### src/rtl/seg_pkg.sv
// Shared constants for the seven-segment scan display.
// Segment glyph table, blank codes and the decimal-point bit position.
package seg_pkg;

  localparam logic [7:0] SEG_BLANK = 8'hFF;
  localparam logic [3:0] AN_OFF    = 4'hF;
  localparam int         DP_BIT    = 7;

  // Active-low {g,f,e,d,c,b,a} glyphs for hex digits 0..F.
  localparam logic [6:0] GLYPH [16] = '{
    7'h40, 7'h79, 7'h24, 7'h30,
    7'h19, 7'h12, 7'h02, 7'h78,
    7'h00, 7'h10, 7'h08, 7'h03,
    7'h46, 7'h21, 7'h06, 7'h0E
  };

endpackage

### src/rtl/seg_scan_display_hex_to_seg.sv
// Nibble to active-low seven-segment glyph.
// Purely combinational; shared with the ALU top.
import seg_pkg::*;

module hex_to_seg (
  input  logic [3:0] i_nib,
  output logic [6:0] o_seg
);

  assign o_seg = GLYPH[i_nib];

endmodule

### src/rtl/seg_scan_display.sv
// Snapshots an ALU result and scans one 16-bit page onto a 4-digit display.
// Optional LEADING_ZERO_BLANK_EN blanks leading zero digits of the page.
import seg_pkg::*;

module seg_scan_display #(
  parameter int SCAN_DIV = 50000,
  parameter int DIV_W    = 16
) (
  input  logic        clk,
  input  logic        rst,
  input  logic [31:0] result,
  input  logic        ovf,
  input  logic        load,
  input  logic        page_btn,
  output logic [3:0]  AN,
  output logic [7:0]  seg
);

  logic [31:0]      r_snap;
  logic             r_snap_ovf;
  logic             r_page;
  logic [DIV_W-1:0] r_div_cnt;
  logic [1:0]       r_idx;
  logic [1:0]       r_sync;
  logic             r_sync_d;

  logic        w_btn_rise;
  logic        w_wrap;
  logic [15:0] w_win;
  logic [15:0] w_shift;
  logic [6:0]  w_glyph;
  logic        w_dp;
  logic        w_blank;
  logic [3:0]  w_an;
  logic [7:0]  w_seg;

  assign w_btn_rise = r_sync[1] & ~r_sync_d;
  assign w_wrap     = (r_div_cnt == DIV_W'(SCAN_DIV - 1));

  assign w_win   = r_page ? r_snap[31:16] : r_snap[15:0];
  assign w_shift = w_win >> {r_idx, 2'b00};

  assign w_dp = ((r_idx == 2'd3) && r_page) ||
                ((r_idx == 2'd0) && r_snap_ovf);

`ifdef LEADING_ZERO_BLANK_EN
  // Slot is a leading zero when it and every higher nibble are zero.
  assign w_blank = (r_idx != 2'd0) && (w_shift == 16'h0) && !w_dp;
`else
  assign w_blank = 1'b0;
`endif

  hex_to_seg u_hex (
    .i_nib (w_shift[3:0]),
    .o_seg (w_glyph)
  );

  always_comb begin
    w_an  = ~(4'b0001 << r_idx);
    w_seg = {~w_dp, w_glyph};
    if (w_blank) begin
      w_an  = AN_OFF;
      w_seg = SEG_BLANK;
    end
  end

  always_ff @(posedge clk) begin
    if (rst) begin
      r_snap     <= '0;
      r_snap_ovf <= 1'b0;
      r_page     <= 1'b0;
      r_div_cnt  <= '0;
      r_idx      <= '0;
      r_sync     <= '0;
      r_sync_d   <= 1'b0;
      AN         <= AN_OFF;
      seg        <= SEG_BLANK;
    end else begin
      r_sync   <= {r_sync[0], page_btn};
      r_sync_d <= r_sync[1];
      if (w_btn_rise)
        r_page <= ~r_page;
      if (load) begin
        r_snap     <= result;
        r_snap_ovf <= ovf;
      end
      if (w_wrap) begin
        r_div_cnt <= '0;
        r_idx     <= r_idx + 2'd1;
      end else begin
        r_div_cnt <= r_div_cnt + 1'b1;
      end
      AN  <= w_an;
      seg <= w_seg;
    end
  end

endmodule

### config.mk
export PLATFORM = asap7
export DESIGN_NAME = seg_scan_display
export DESIGN_NICKNAME = d
export VERILOG_FILES = /design/src/rtl/seg_pkg.sv /design/src/rtl/seg_scan_display_hex_to_seg.sv /design/src/rtl/seg_scan_display.sv
export SDC_FILE = /design/constraint.sdc
export NUM_CORES = 1
export LEC_CHECK = 0
export BUFFER_PORTS_ARGS = -buffer_cell BUFx2_ASAP7_75t_R
export CORE_ASPECT_RATIO = 0.9
export CORE_UTILIZATION = 45
export CORNER = TC
export DETAILED_ROUTE_END_ITERATION = 16
export GPL_TIMING_DRIVEN = 0
export HOLD_SLACK_MARGIN = 8.0
export PLACE_DENSITY = 0.69
export SLEW_MARGIN = 20
export SYNTH_ARGS = -nofsm -noshare
export SYNTH_HDL_FRONTEND = slang
export SYNTH_SLANG_ARGS = --single-unit
### constraint.sdc
# times in ps, capacitances in fF
create_clock -name clk -period 780 [get_ports clk]
set_input_delay 39 -clock clk [delete_from_list [all_inputs] [get_ports clk]]
set_output_delay 39 -clock clk [all_outputs]
set_load 3 [all_outputs]
Yosys cells after proc, flatten, opt, wreduce, memory -nomap -nowiden
Memory sizes are Yosys's and may differ from the RTL's. A register that Yosys moved wholly into a read port is not among the register bits.
Index checks and enable logic that the tools add are counted.
Word-level totals
  flip-flop bits (word level): 67
  memory bits (read-only): 112
  output and inout bits: 12
  word-level logic and storage cells: 31
  memories: 1
Operators by class
  add/subtract/negate cells: 2
  $lt $le $gt $ge: 1
  equal/unequal tests: 2
  shift operators: 2
  mux-type cells: 3
  bitwise operators: 6
  reduce and logical (&&, ||, !) cells: 5
Memories
  (name not given): depth 16, width 7, read ports 1, clocked after memory_dff 1, write ports 0, line seg_scan_display_hex_to_seg.sv:10  | assign o_seg = GLYPH[i_nib];
Operators by type and width (count)
  adder 16 x 1 -> 16 bit, second input constant: 1
  equality test 16 bit, second input constant: 1
  two-way mux 16 bit: 1
  right shift 16 x 4 -> 4 bit: 1
  two-way mux 7 bit: 2
  greater-or-equal comparator 5 bit, second input constant: 1
  inverter 4 -> 5 bit: 1
  inverter 4 bit: 1
  left shift 1 x 2 -> 4 bit, first input constant: 1
  inverter 1 bit: 3
  adder 2 x 1 -> 2 bit, second input constant: 1
  equality test 2 bit, second input constant: 1
  logical AND 1 bit: 2
  logical NOT 2 bit: 1
  OR reduction 2 bit: 1
  AND 1 bit: 1
  logical OR 1 bit: 1

Logic depth before layout (Yosys ltp)
Gate-level depths: netlist (run 1).
  depth in word-level cells: 6
  gate-level depth with buffers: 10
  mapped depth without buffers: 7

Hierarchy
From an unflattened synthesis (run 1), not the netlist that was laid out.
Unflattened totals
  cells, all modules: 347
  area total of the unflattened synthesis: 44.863 sq um
Modules (own cells, without submodules)
  seg_scan_display: instances 1, cells each 315, area an instance 41.713 sq um
  hex_to_seg: instances 1, cells each 32, area an instance 3.149 sq um

Worst setup path before layout (run 1)
OpenSTA, ideal clock, no wires.
  kind: flip-flop to flip-flop
  start: reg r_div_cnt[0]
  end: reg r_div_cnt[15]
  arrival: 361.5 ps
  required time: 765.0 ps
  setup slack: 403.6 ps
  stages on the path, launching flop included: 8
  buffers on the path: 0
  clock period less this slack: 376.4 ps
  cells stage by stage: DFFHQNx1 -> OR5x1 -> OR4x1 -> OR4x1 -> OR3x1 -> OR3x1 -> XOR2x2 -> AND2x4
On the way
  word-level cells in the longest chain between the ends: 2
  elaborated cells on any way between the ends: 3
  those cells by class: 1 x add/sub; 1 x eq/ne; 1 x reduce/logical
RTL lines
  from (decl): line seg_scan_display.sv:22  | logic [DIV_W-1:0] r_div_cnt;
  from (signal assigned): line seg_scan_display.sv:91  | r_div_cnt <= r_div_cnt + 1'b1;
  parallel branches: the longest is 2 deep, another holds adder 16 x 1 -> 16 bit
Parallel ways; which one is timed is not known.
A chain may end at the register's enable or synchronous reset.

Final worst setup path (run 1)
Same ends and word-level chain as after synthesis.

==> impl_metrics.env, run 1 <==
export IMPL_power_density_nw_per_um2=4320
export IMPL_fin_crit_sh_pct=50.7
export IMPL_r2r_start="r_div_cnt[0]$_SDFF_PP0_"
export IMPL_final_common_cell="BUFx2"
export IMPL_utilization_pct=56.6
export IMPL_worst_path_buf_inv=0
export IMPL_worstPathCellList="OR5x1, OR4x1, OR4x1, OR3x1, OR3x1, XOR2x2, AND2x4"
export IMPL_worstHoldPathType="input port to register"
export IMPL_die_w_um=12.4
export IMPL_status="complete, no violations"
export IMPL_wirelength_um=783
export IMPL_drc_errors=0
export IMPL_synth_simple_gate_area_share_pct=27.2
export IMPL_initial_core_util_pct=45.9
export IMPL_numPortBuffers=48
export IMPL_clockBufferDepth=2
export IMPL_critPathKind="register to register"
export IMPL_post_place_cells=434
export IMPL_seq_area_frac_synth_pct=44.9
export IMPL_yosys_cell_types_count=29
export IMPL_vdd_ir_drop_worst_v=0.00185
export IMPL_root_buffer="BUFx2"
export IMPL_tns_ps=0
export IMPL_fin_area_um2=53.6
export IMPL_htreeDepth=3
export IMPL_place_congestion=0.524
export IMPL_post_cts_setup_buffers=0
export IMPL_vias_per_cell=6.33
export IMPL_finalCriticalPeriod_ps=395
export IMPL_rsz0062_at_grt="no"
export IMPL_postSynthAreaPerCell_um2=0.137
export IMPL_cp_top_family="simple AND/OR/NAND/NOR gates"
export IMPL_drv_slew=0
export IMPL_drive_gt1_share_pct=47.4
export IMPL_max_slew_margin_pct=74.4
export IMPL_critPathMaxFanout=6
export IMPL_die_area_um2=140
export IMPL_drt_initial_drc_count=58
export IMPL_path_clk_slew_ps=32
export IMPL_nNetsFinal=449
export IMPL_postRouteAntennaNets=0
export IMPL_ys_ff_latch=67
export IMPL_cpMaxStageDelayCell="DFFHQNx1"
export IMPL_final_cell_count_no_fill=484
export IMPL_grt_pass1_vias=2941
export IMPL_layout_common_cells="112 x BUFx2, 67 x DFFHQNx1, 56 x NAND2x1"
export IMPL_worst_pin_slew_ps=81.8
export IMPL_ys_warn_count=1
export IMPL_ios=49
export IMPL_numCtsBuffers=9
export IMPL_wl_m3_um=354
export IMPL_wire_per_inst_um=1.62
export IMPL_die_h_um=11.3
export IMPL_netlist_instances=318
export IMPL_wl_m4_um=59
export IMPL_required_ps=832
export IMPL_whs_ps=16.8
export IMPL_synth_compound_area_share_pct=20.4
export IMPL_syn_nets=355
export IMPL_grt_pass1_wl_um=1290
export IMPL_worstSkewPairLatency_ps=64
export IMPL_p_leak_nw=44.2
export IMPL_startpoint_type="register"
export IMPL_r2r_slack_ps=385
export IMPL_cts_tree="done"
export IMPL_ctsHoldBuffers=35
export IMPL_max_cap_violations=0
export IMPL_setup_viol=0
export IMPL_drt_m2_wl_um=340
export IMPL_worstSetupEndpointType="register"
export IMPL_dp_hpwl_um=584
export IMPL_track_usage_pct=7.32
export IMPL_synth_xor_area_share_pct=1.84
export IMPL_max_freq_ghz=2.53
export IMPL_cpPeakStageDelay_ps=74
export IMPL_cts_resized=0
export IMPL_dpl_cell_area_um2=49.0
export IMPL_route_vias_total=3062
export IMPL_grt_max_degree=12
export IMPL_grt_remaining_overflow=0
export IMPL_worst_clock_skew_ps=6.33
export IMPL_synth_comb_area_leader="simple AND/OR/NAND/NOR gates"
export IMPL_rows=34
export IMPL_min_delay_start="rst"
export IMPL_clock_sinks=67
export IMPL_critPathLaunch="r_div_cnt[0]$_SDFF_PP0_"
export IMPL_syn_area_um2=43.5
export IMPL_synth_fa_ha_area_share_pct=0.302
export IMPL_firstDrtPassIters=4
export IMPL_area_delta_synth_final_pct=23.2
export IMPL_coreArea_um2=94.7
export IMPL_cp_arrival_ps=448
export IMPL_hold_viol=0
export IMPL_n_antenna_cell=0
==> cell type report <==
type | count | area, µm²
plain buffers | 20 | 1.46
clock buffers | 14 | 1.97
clock inverters | 1 | 0.0729
fillers | 498 | 41.1
inverters | 20 | 0.875
multi-input cells | 211 | 21.6
flip-flops and latches | 67 | 19.5
well taps | 68 | 1.98
repair buffers | 83 | 6.05
==> cells by family (layout without fill, tap and decap cells) <==
| group | Yosys count | after routing |
|---|---|---|
| and+or+nand+nor | 133 | 133 |
| AOI/OAI and AO/OA | 72 | 72 |
| DFF | 67 | 67 |
| buffers and inverters | 40 | 138 |
| adders and majority gates | 1 | 1 |
| xor gates and xnor gates | 5 | 5 |
==> registers in the layout (all words and copies together), names as in the netlist <==
name and cells:
r_div_cnt 16, AN 4, r_sync_d 1, r_snap 32
r_page 1, r_idx 2, r_sync 2, seg 8
r_snap_ovf 1
==> worst reg2reg max path, stage delays in order, from the launching register on <==
cell      delay (ps)
DFFHQNx1          74
OR5x1             68
OR4x1             57
OR4x1             54
OR3x1             43
OR3x1             37
XOR2x2            36
AND2x4            18
==> routing by layer <==
layer  up-vias  global-route usage [%]  share of wire [%]
M7           -                       0                  0
M6           0                       0                  0
M5           0                    3.14                3.7
M4          34                    2.77                7.5
M3         121                    13.4                 45
M2        1620                    16.7                 43
M1        1287                       -                  -
==> power by group <==
group,internal [mW],total (mW),switching [mW]
sequential,0.107,0.111,0.00396
clock,0.0474,0.0836,0.0362
combinational,0.0204,0.0369,0.0165
total,0.174,0.231,0.0567
==> final timing paths <==
| kind | end | depth (start not counted) |
|---|---|---|
| worst max register to register | r_div_cnt[15]$_SDFF_PP0_ | 7 |
| worst max-delay path | r_div_cnt[15]$_SDFF_PP0_ | 7 |
| worst min-delay path | AN[3]$_SDFF_PP1_ | 2 |
| worst min register to register | r_sync[1]$_SDFF_PP0_ | 1 |
==> per-stage QoR <==
step,power (mW),worst slack (ps)
2_1_floorplan,0.141,404
4_1_cts,0.232,385
6_report,0.231,385
3_5_place_dp,0.149,388
3_3_place_gp,0.149,390
5_1_grt,0.237,374
==> Yosys cell counts (all sizes together) <==
cell	instances	area (µm²)
AND2	29	2.60
AND3	16	1.40
AND4	2	0.204
AND5	1	0.117
AO21	11	0.962
AO211	1	0.233
AO22	2	0.262
AO221	9	1.31
AO33	2	0.292
AOI21	6	0.700
AOI221	3	0.612
BUF	20	1.46
DFFHQN	67	19.5
INV	20	0.875
MAJ	1	0.131
NAND2	56	4.90
NOR2	9	0.787
OA21	1	0.102
OA211	33	3.85
OA22	1	0.146
OAI21	2	0.233
OAI22	1	0.146
OR2	6	0.525
OR3	10	0.875
OR4	3	0.306
OR5	1	0.117
XNOR2	3	0.481
XOR2	2	0.321
No activity file was read; power rests on OpenSTA's default activity.
==> run 2, diff against run 1 <==
Clock period 780 ps to 380 ps, I/O delays scaled along.
==> run 2 against run 1 <==
Wire length up 5.9%. Maximum frequency up 6.8%. First-iteration DRC count up 21%. Flip-flop and latch count unchanged. Non-clock buffer count up 40. Die area unchanged. Via count up 6.6%. Total power up 110%. Design area up 5.6%. Register-to-register slack worse by 370 ps. Critical endpoint unchanged. Largest cell class unchanged. Largest power group unchanged. Highest routed layer unchanged.
==> impl_metrics.env, run 2 (synthesis results as in run 1) <==
export IMPL_status="complete, no violations"
export IMPL_final_cell_count_no_fill=524
export IMPL_area_delta_synth_final_pct=30.1
export IMPL_postRouteAntennaNets=0
export IMPL_layout_common_cells="146 x BUFx2, 67 x DFFHQNx1, 56 x NAND2x1"
export IMPL_drive_gt1_share_pct=52.2
export IMPL_worstSetupEndpointType="register"
export IMPL_critPathKind="register to register"
export IMPL_max_slew_margin_pct=74.7
export IMPL_startpoint_type="register"
export IMPL_max_cap_violations=0
export IMPL_die_w_um=12.4
export IMPL_wire_per_inst_um=1.58
export IMPL_critPathMaxFanout=5
export IMPL_initial_core_util_pct=45.9
export IMPL_ios=49
export IMPL_reg_top3="r_snap: 32 flops, r_div_cnt: 16 flops, seg: 8 flops"
export IMPL_dp_hpwl_um=584
export IMPL_coreArea_um2=94.7
export IMPL_drc_errors=0
export IMPL_die_h_um=11.3
export IMPL_clockBufferDepth=2
export IMPL_finalCriticalPeriod_ps=370
export IMPL_hold_viol=0
export IMPL_rsz0062_at_grt="no"
export IMPL_grt_max_degree=12
export IMPL_power_density_nw_per_um2=8520
export IMPL_worstHoldPathType="input port to register"
export IMPL_numCtsBuffers=9
export IMPL_htreeDepth=3
export IMPL_numPortBuffers=48
export IMPL_vdd_ir_drop_worst_v=0.00365
export IMPL_largest_register_ffs=32
export IMPL_drv_slew=0
export IMPL_drt_initial_drc_count=70
export IMPL_p_leak_nw=47.6
export IMPL_worst_pin_slew_ps=81.0
export IMPL_wirelength_um=829
export IMPL_cts_tree="done"
export IMPL_max_freq_ghz=2.70
export IMPL_place_congestion=0.524
export IMPL_vias_per_cell=6.23
export IMPL_root_buffer="BUFx2"
export IMPL_whs_ps=12.4
export IMPL_path_clk_slew_ps=36
export IMPL_power_mw=0.482
export IMPL_power_internal_mw=0.364
export IMPL_post_place_cells=434
export IMPL_top_register="r_snap"
export IMPL_cp_arrival_ps=427
export IMPL_setup_viol=0
export IMPL_track_usage_pct=7.63
export IMPL_n_antenna_cell=0
export IMPL_required_ps=437
export IMPL_seqPwrFrac_pct=47.0
export IMPL_worst_clock_skew_ps=6.95
export IMPL_grt_pass1_wl_um=1350
export IMPL_final_common_cell="BUFx2"
export IMPL_route_vias_total=3264
export IMPL_pwr_share_comb_pct=17.4
export IMPL_fill_cells=485
export IMPL_fin_crit_sh_pct=97.4
export IMPL_power_frac_clock_pct=35.6
export IMPL_firstDrtPassIters=4
export IMPL_die_area_um2=140
export IMPL_grt_remaining_overflow=0
export IMPL_grt_pass1_vias=3127
export IMPL_rows=34
export IMPL_switching_power_mw=0.118
export IMPL_worstSkewPairLatency_ps=64
export IMPL_nNetsFinal=489
export IMPL_clock_sinks=67
export IMPL_netSwitchingFraction_pct=24.6
==> run 2: cell types whose count changed in the layout (fill, tap and decap cells not counted), sizes merged <==
| cell | delta |
|---|---|
| BUF | +40 |
==> run 2: stage by stage <==
stage	setup TNS, ps	cell area, µm²	util, %	setup slack, ps
after floorplan	0	43.5	-	3.56
final	0	56.6	59.7	9.96
after CTS	0	56.4	59.5	0.0324
after detailed placement	-11.7	49.0	51.7	-11.7
after global routing	0	56.6	59.7	0.00286
after global placement	-9.62	49.0	51.7	-9.62
==> run 2: what timing repair did <==
item,CTS,global route
setup endpoints to repair,1,5
gates resized for setup,0,2
pin swaps,1,1
hold endpoints to repair,42,0
hold buffers,70,0
setup buffers,3,2
==> run 2: metal layers <==
metal  global-route usage (%)  routed length, µm
M7                          0                  0
M6                          0                  0
M5                       3.14                 28
M4                       2.74                 66
M3                       14.7                395
M2                       16.9                338
==> run 2: path summary, 6_finish.rpt <==
path / slack (ps) / end / cells after the start / startpoint
setup / recovery: 10 / r_div_cnt[15]$_SDFF_PP0_ / 7 / r_div_cnt[4]$_SDFF_PP0_
hold / removal: 12 / r_div_cnt[7]$_SDFF_PP0_ / 4 / rst
setup reg to reg: 10 / r_div_cnt[15]$_SDFF_PP0_ / 7 / r_div_cnt[4]$_SDFF_PP0_
hold reg to reg: 48 / r_sync[1]$_SDFF_PP0_ / 1 / r_sync[0]$_SDFF_PP0_
==> run 2: power by group through the flow <==
stage / combinational [mW] / clock (mW) / sequential, mW
after floorplan: 0.0551 / 0 / 0.235
after global placement: 0.0691 / 0 / 0.236
after detailed placement: 0.0697 / 0 / 0.236
after CTS: 0.0835 / 0.173 / 0.226
after global routing: 0.0879 / 0.180 / 0.227
final: 0.0841 / 0.171 / 0.226
==> run 2: final cells by class <==
class                   count  area [µm²]  area share (%)
multi-input cells         211        21.6            38.2
flip-flops and latches     67        19.5            34.5
repair buffers            123        9.04            16.0
well taps                  68        1.98            3.51
clock buffers              14        1.97            3.48
plain buffers              20        1.47            2.60
inverters                  20       0.889            1.57
clock inverters             1      0.0729           0.129
==> run 2: worst max-delay path, cell delays in order, from the launching register on <==
cell,delay (ps)
DFFHQNx1,66
OR5x1,55
OR4x1,55
OR4x1,53
OR3x1,43
OR3x1,37
XOR2x2,36
AND2x4,18
==> run 3, diff against run 2 <==
Settings changed: CORE_ASPECT_RATIO 0.9 to 0.75, CTS_CLUSTER_SIZE set to 8, SYNTH_HIERARCHICAL set to 1, SYNTH_MINIMUM_KEEP_SIZE set to 0.
==> run 3 against run 2 <==
Flip-flop and latch count stayed put. Maximum frequency rose by 3.4%. Total power decreased by 3.7%. Clock-buffer cell count increased by 1.
==> impl_metrics.env, run 3 <==
export IMPL_r2r_start="r_page$_SDFFE_PP0P_"
export IMPL_layout_common_cells="138 x BUFx2, 67 x DFFHQNx1, 53 x NAND2x1"
export IMPL_postRouteAntennaNets=0
export IMPL_dp_hpwl_um=636
export IMPL_vdd_ir_drop_worst_v=0.00190
export IMPL_coreArea_um2=96.3
export IMPL_ys_ff_latch=67
export IMPL_syn_area_um2=44.9
export IMPL_synthMostInstantiatedCell="DFFHQNx1"
export IMPL_top_register="r_snap"
export IMPL_power_density_nw_per_um2=8140
export IMPL_yosys_area_top_type_share_pct=43.5
export IMPL_route_vias_total=3433
export IMPL_grt_max_degree=11
export IMPL_fin_area_um2=57.0
export IMPL_yosysTopAreaCell="DFFHQNx1"
export IMPL_async_reset_ff_share_pct=0
export IMPL_vias_per_cell=6.33
export IMPL_r2r_end="seg[5]$_SDFF_PP1_"
export IMPL_cts_resized=0
export IMPL_min_to="AN[1]$_SDFF_PP1_"
export IMPL_power_mw=0.464
export IMPL_die_w_um=13.5
export IMPL_dpl_cell_area_um2=50.2
export IMPL_p_leak_nw=49.1
export IMPL_cp_arrival_ps=408
export IMPL_min_delay_start="rst"
export IMPL_rows=31
export IMPL_die_area_um2=144
export IMPL_post_cts_setup_buffers=0
export IMPL_initial_core_util_pct=46.6
export IMPL_worstSetupEndpointType="register"
export IMPL_htreeDepth=3
export IMPL_max_slew_margin_pct=80.1
export IMPL_ctsHoldBuffers=70
export IMPL_wl_m3_um=378
export IMPL_fin_crit_sh_pct=94.2
export IMPL_path_clk_slew_ps=22
export IMPL_area_delta_synth_final_pct=27.1
export IMPL_critPathMaxFanout=10
export IMPL_wirelength_um=867
export IMPL_ys_warn_count=33
export IMPL_synthFlopType="DFFHQNx1"
export IMPL_r2r_slack_ps=22
export IMPL_setup_slack_ps=22.1
export IMPL_dp_slack_ps=24.9
export IMPL_ys_top_cells_by_area="DFFHQNx1 44%, OA211x2 12%, NAND2x1 10%, INVx1 3.7%, OR3x1 3.5%"
export IMPL_netlist_instances=347
export IMPL_place_congestion=0.543
export IMPL_firstDrtPassIters=4
export IMPL_drt_m2_wl_um=383
export IMPL_wl_m4_um=78
export IMPL_largest_register_ffs=32
export IMPL_n_antenna_cell=0
export IMPL_rsz0062_at_grt="no"
export IMPL_critPathKind="register to register"
export IMPL_required_ps=430
export IMPL_setup_viol=0
export IMPL_numPortBuffers=48
export IMPL_grt_pass1_wl_um=1460
export IMPL_drive_gt1_share_pct=49.8
export IMPL_hold_depth=3
export IMPL_clockBufferDepth=2
export IMPL_startpoint_type="register"
export IMPL_final_common_cell="BUFx2"
export IMPL_ios=49
export IMPL_max_freq_ghz=2.79
export IMPL_root_buffer="BUFx4"
export IMPL_drv_slew=0
export IMPL_drc_errors=0
export IMPL_worst_pin_slew_ps=63.6
export IMPL_numCtsBuffers=9
export IMPL_cts_tree="done"
export IMPL_wire_per_inst_um=1.60
export IMPL_hold_viol=0
export IMPL_seq_area_frac_synth_pct=43.5
export IMPL_synthTopCellsByCount="67 x DFFHQNx1, 53 x NAND2x1, 47 x OA211x2, 38 x INVx1, 19 x BUFx2"
export IMPL_rr_worst_depth=12
export IMPL_syn_nets=384
export IMPL_finalCriticalPeriod_ps=358
export IMPL_reg_top3="r_snap: 32 flops, r_div_cnt: 16 flops, seg: 8 flops"
export IMPL_nNetsFinal=513
export IMPL_highest_layer="M5"
export IMPL_postSynthAreaPerCell_um2=0.129
export IMPL_worstSkewPairLatency_ps=62
export IMPL_grt_remaining_overflow=0
export IMPL_track_usage_pct=7.93
export IMPL_max_cap_violations=0
export IMPL_grt_pass1_vias=3294
export IMPL_status="complete, no violations"
export IMPL_worstHoldPathType="input port to register"
export IMPL_tns_ps=0
export IMPL_worst_clock_skew_ps=3.69
export IMPL_clock_sinks=67
export IMPL_die_h_um=10.6
export IMPL_drt_initial_drc_count=72
export IMPL_yosys_cell_types_count=33
## run 3: cell types whose count changed after synthesis, sizes merged, moves of 4 or more
cell	delta
AND2	-19
AO221	-8
AOI21	-5
INV	+20
NOR2	-4
OA211	+14
OAI21	+8
OR2	+6
OR3	+8
OR4	+8
## run 3: final cells by class
cell class	instances	area, µm²
Buffer	23	1.79
Clock buffer	15	1.75
Fill cell	477	39.2
Inverter	40	1.81
Multi-Input combinational cell	217	21.7
Sequential cell	67	19.5
Tap cell	62	1.81
Timing Repair Buffer	118	8.60
## run 3: cell families after synthesis
group / count (synthesis) / share of synthesized area [%]
AND/OR/NAND/NOR: 131 / 26.4
AO/OA/AOI/OAI: 81 / 20.3
flip-flops: 67 / 43.5
adder cells (fa/ha/maj): 1 / 0.292
XOR/XNOR: 4 / 1.43
buffers and inverters: 63 / 8.03
## run 3: critical path, cell delays in order (launching register included)
cell and delay, ps:
DFFHQNx1 52, BUFx2 35, BUFx2 41, NAND2x1 12, OA211x2 38, OR3x1 30, OA21x2 20, BUFx6f 20
INVx1 14, AND2x2 24, AND3x1 26, AO21x1 16, OR2x2 17
## run 3: through the flow
step,cells,hold slack (ps),util [%]
after floorplan,347,25.0,-
after global placement,457,43.1,52.1
after detailed placement,457,43.2,52.1
after CTS,542,10.8,59.2
after global routing,542,9.35,59.2
final,542,11.9,59.2
## run 3: power by group
group	internal, mW	leakage [nW]	switching, mW	total (mW)
clock network	0.0813	2.17	0.0709	0.152
logic	0.0485	31.9	0.0353	0.0839
registers	0.220	15.0	0.00797	0.228
total	0.350	49.1	0.114	0.464
## run 3: worst max path at each step
stage	startpoint	endpoint	slack [ps]	cells after the start
floorplan	r_page$_SDFFE_PP0P_	seg[5]$_SDFF_PP1_	45	12
global placement	r_page$_SDFFE_PP0P_	seg[5]$_SDFF_PP1_	27	12
detailed placement	r_page$_SDFFE_PP0P_	seg[5]$_SDFF_PP1_	25	12
CTS	r_page$_SDFFE_PP0P_	seg[5]$_SDFF_PP1_	23	12
global route	r_page$_SDFFE_PP0P_	seg[5]$_SDFF_PP1_	10	12
finish	r_page$_SDFFE_PP0P_	seg[5]$_SDFF_PP1_	22	12
## run 3: routing by layer
| metal | GRT usage [%] | vias to the layer above |
|---|---|---|
| M1 | - | 1443 |
| M2 | 18.6 | 1806 |
| M3 | 14.3 | 154 |
| M4 | 3.54 | 30 |
| M5 | 2.48 | 0 |
| M6 | 0 | 0 |
| M7 | 0 | - |
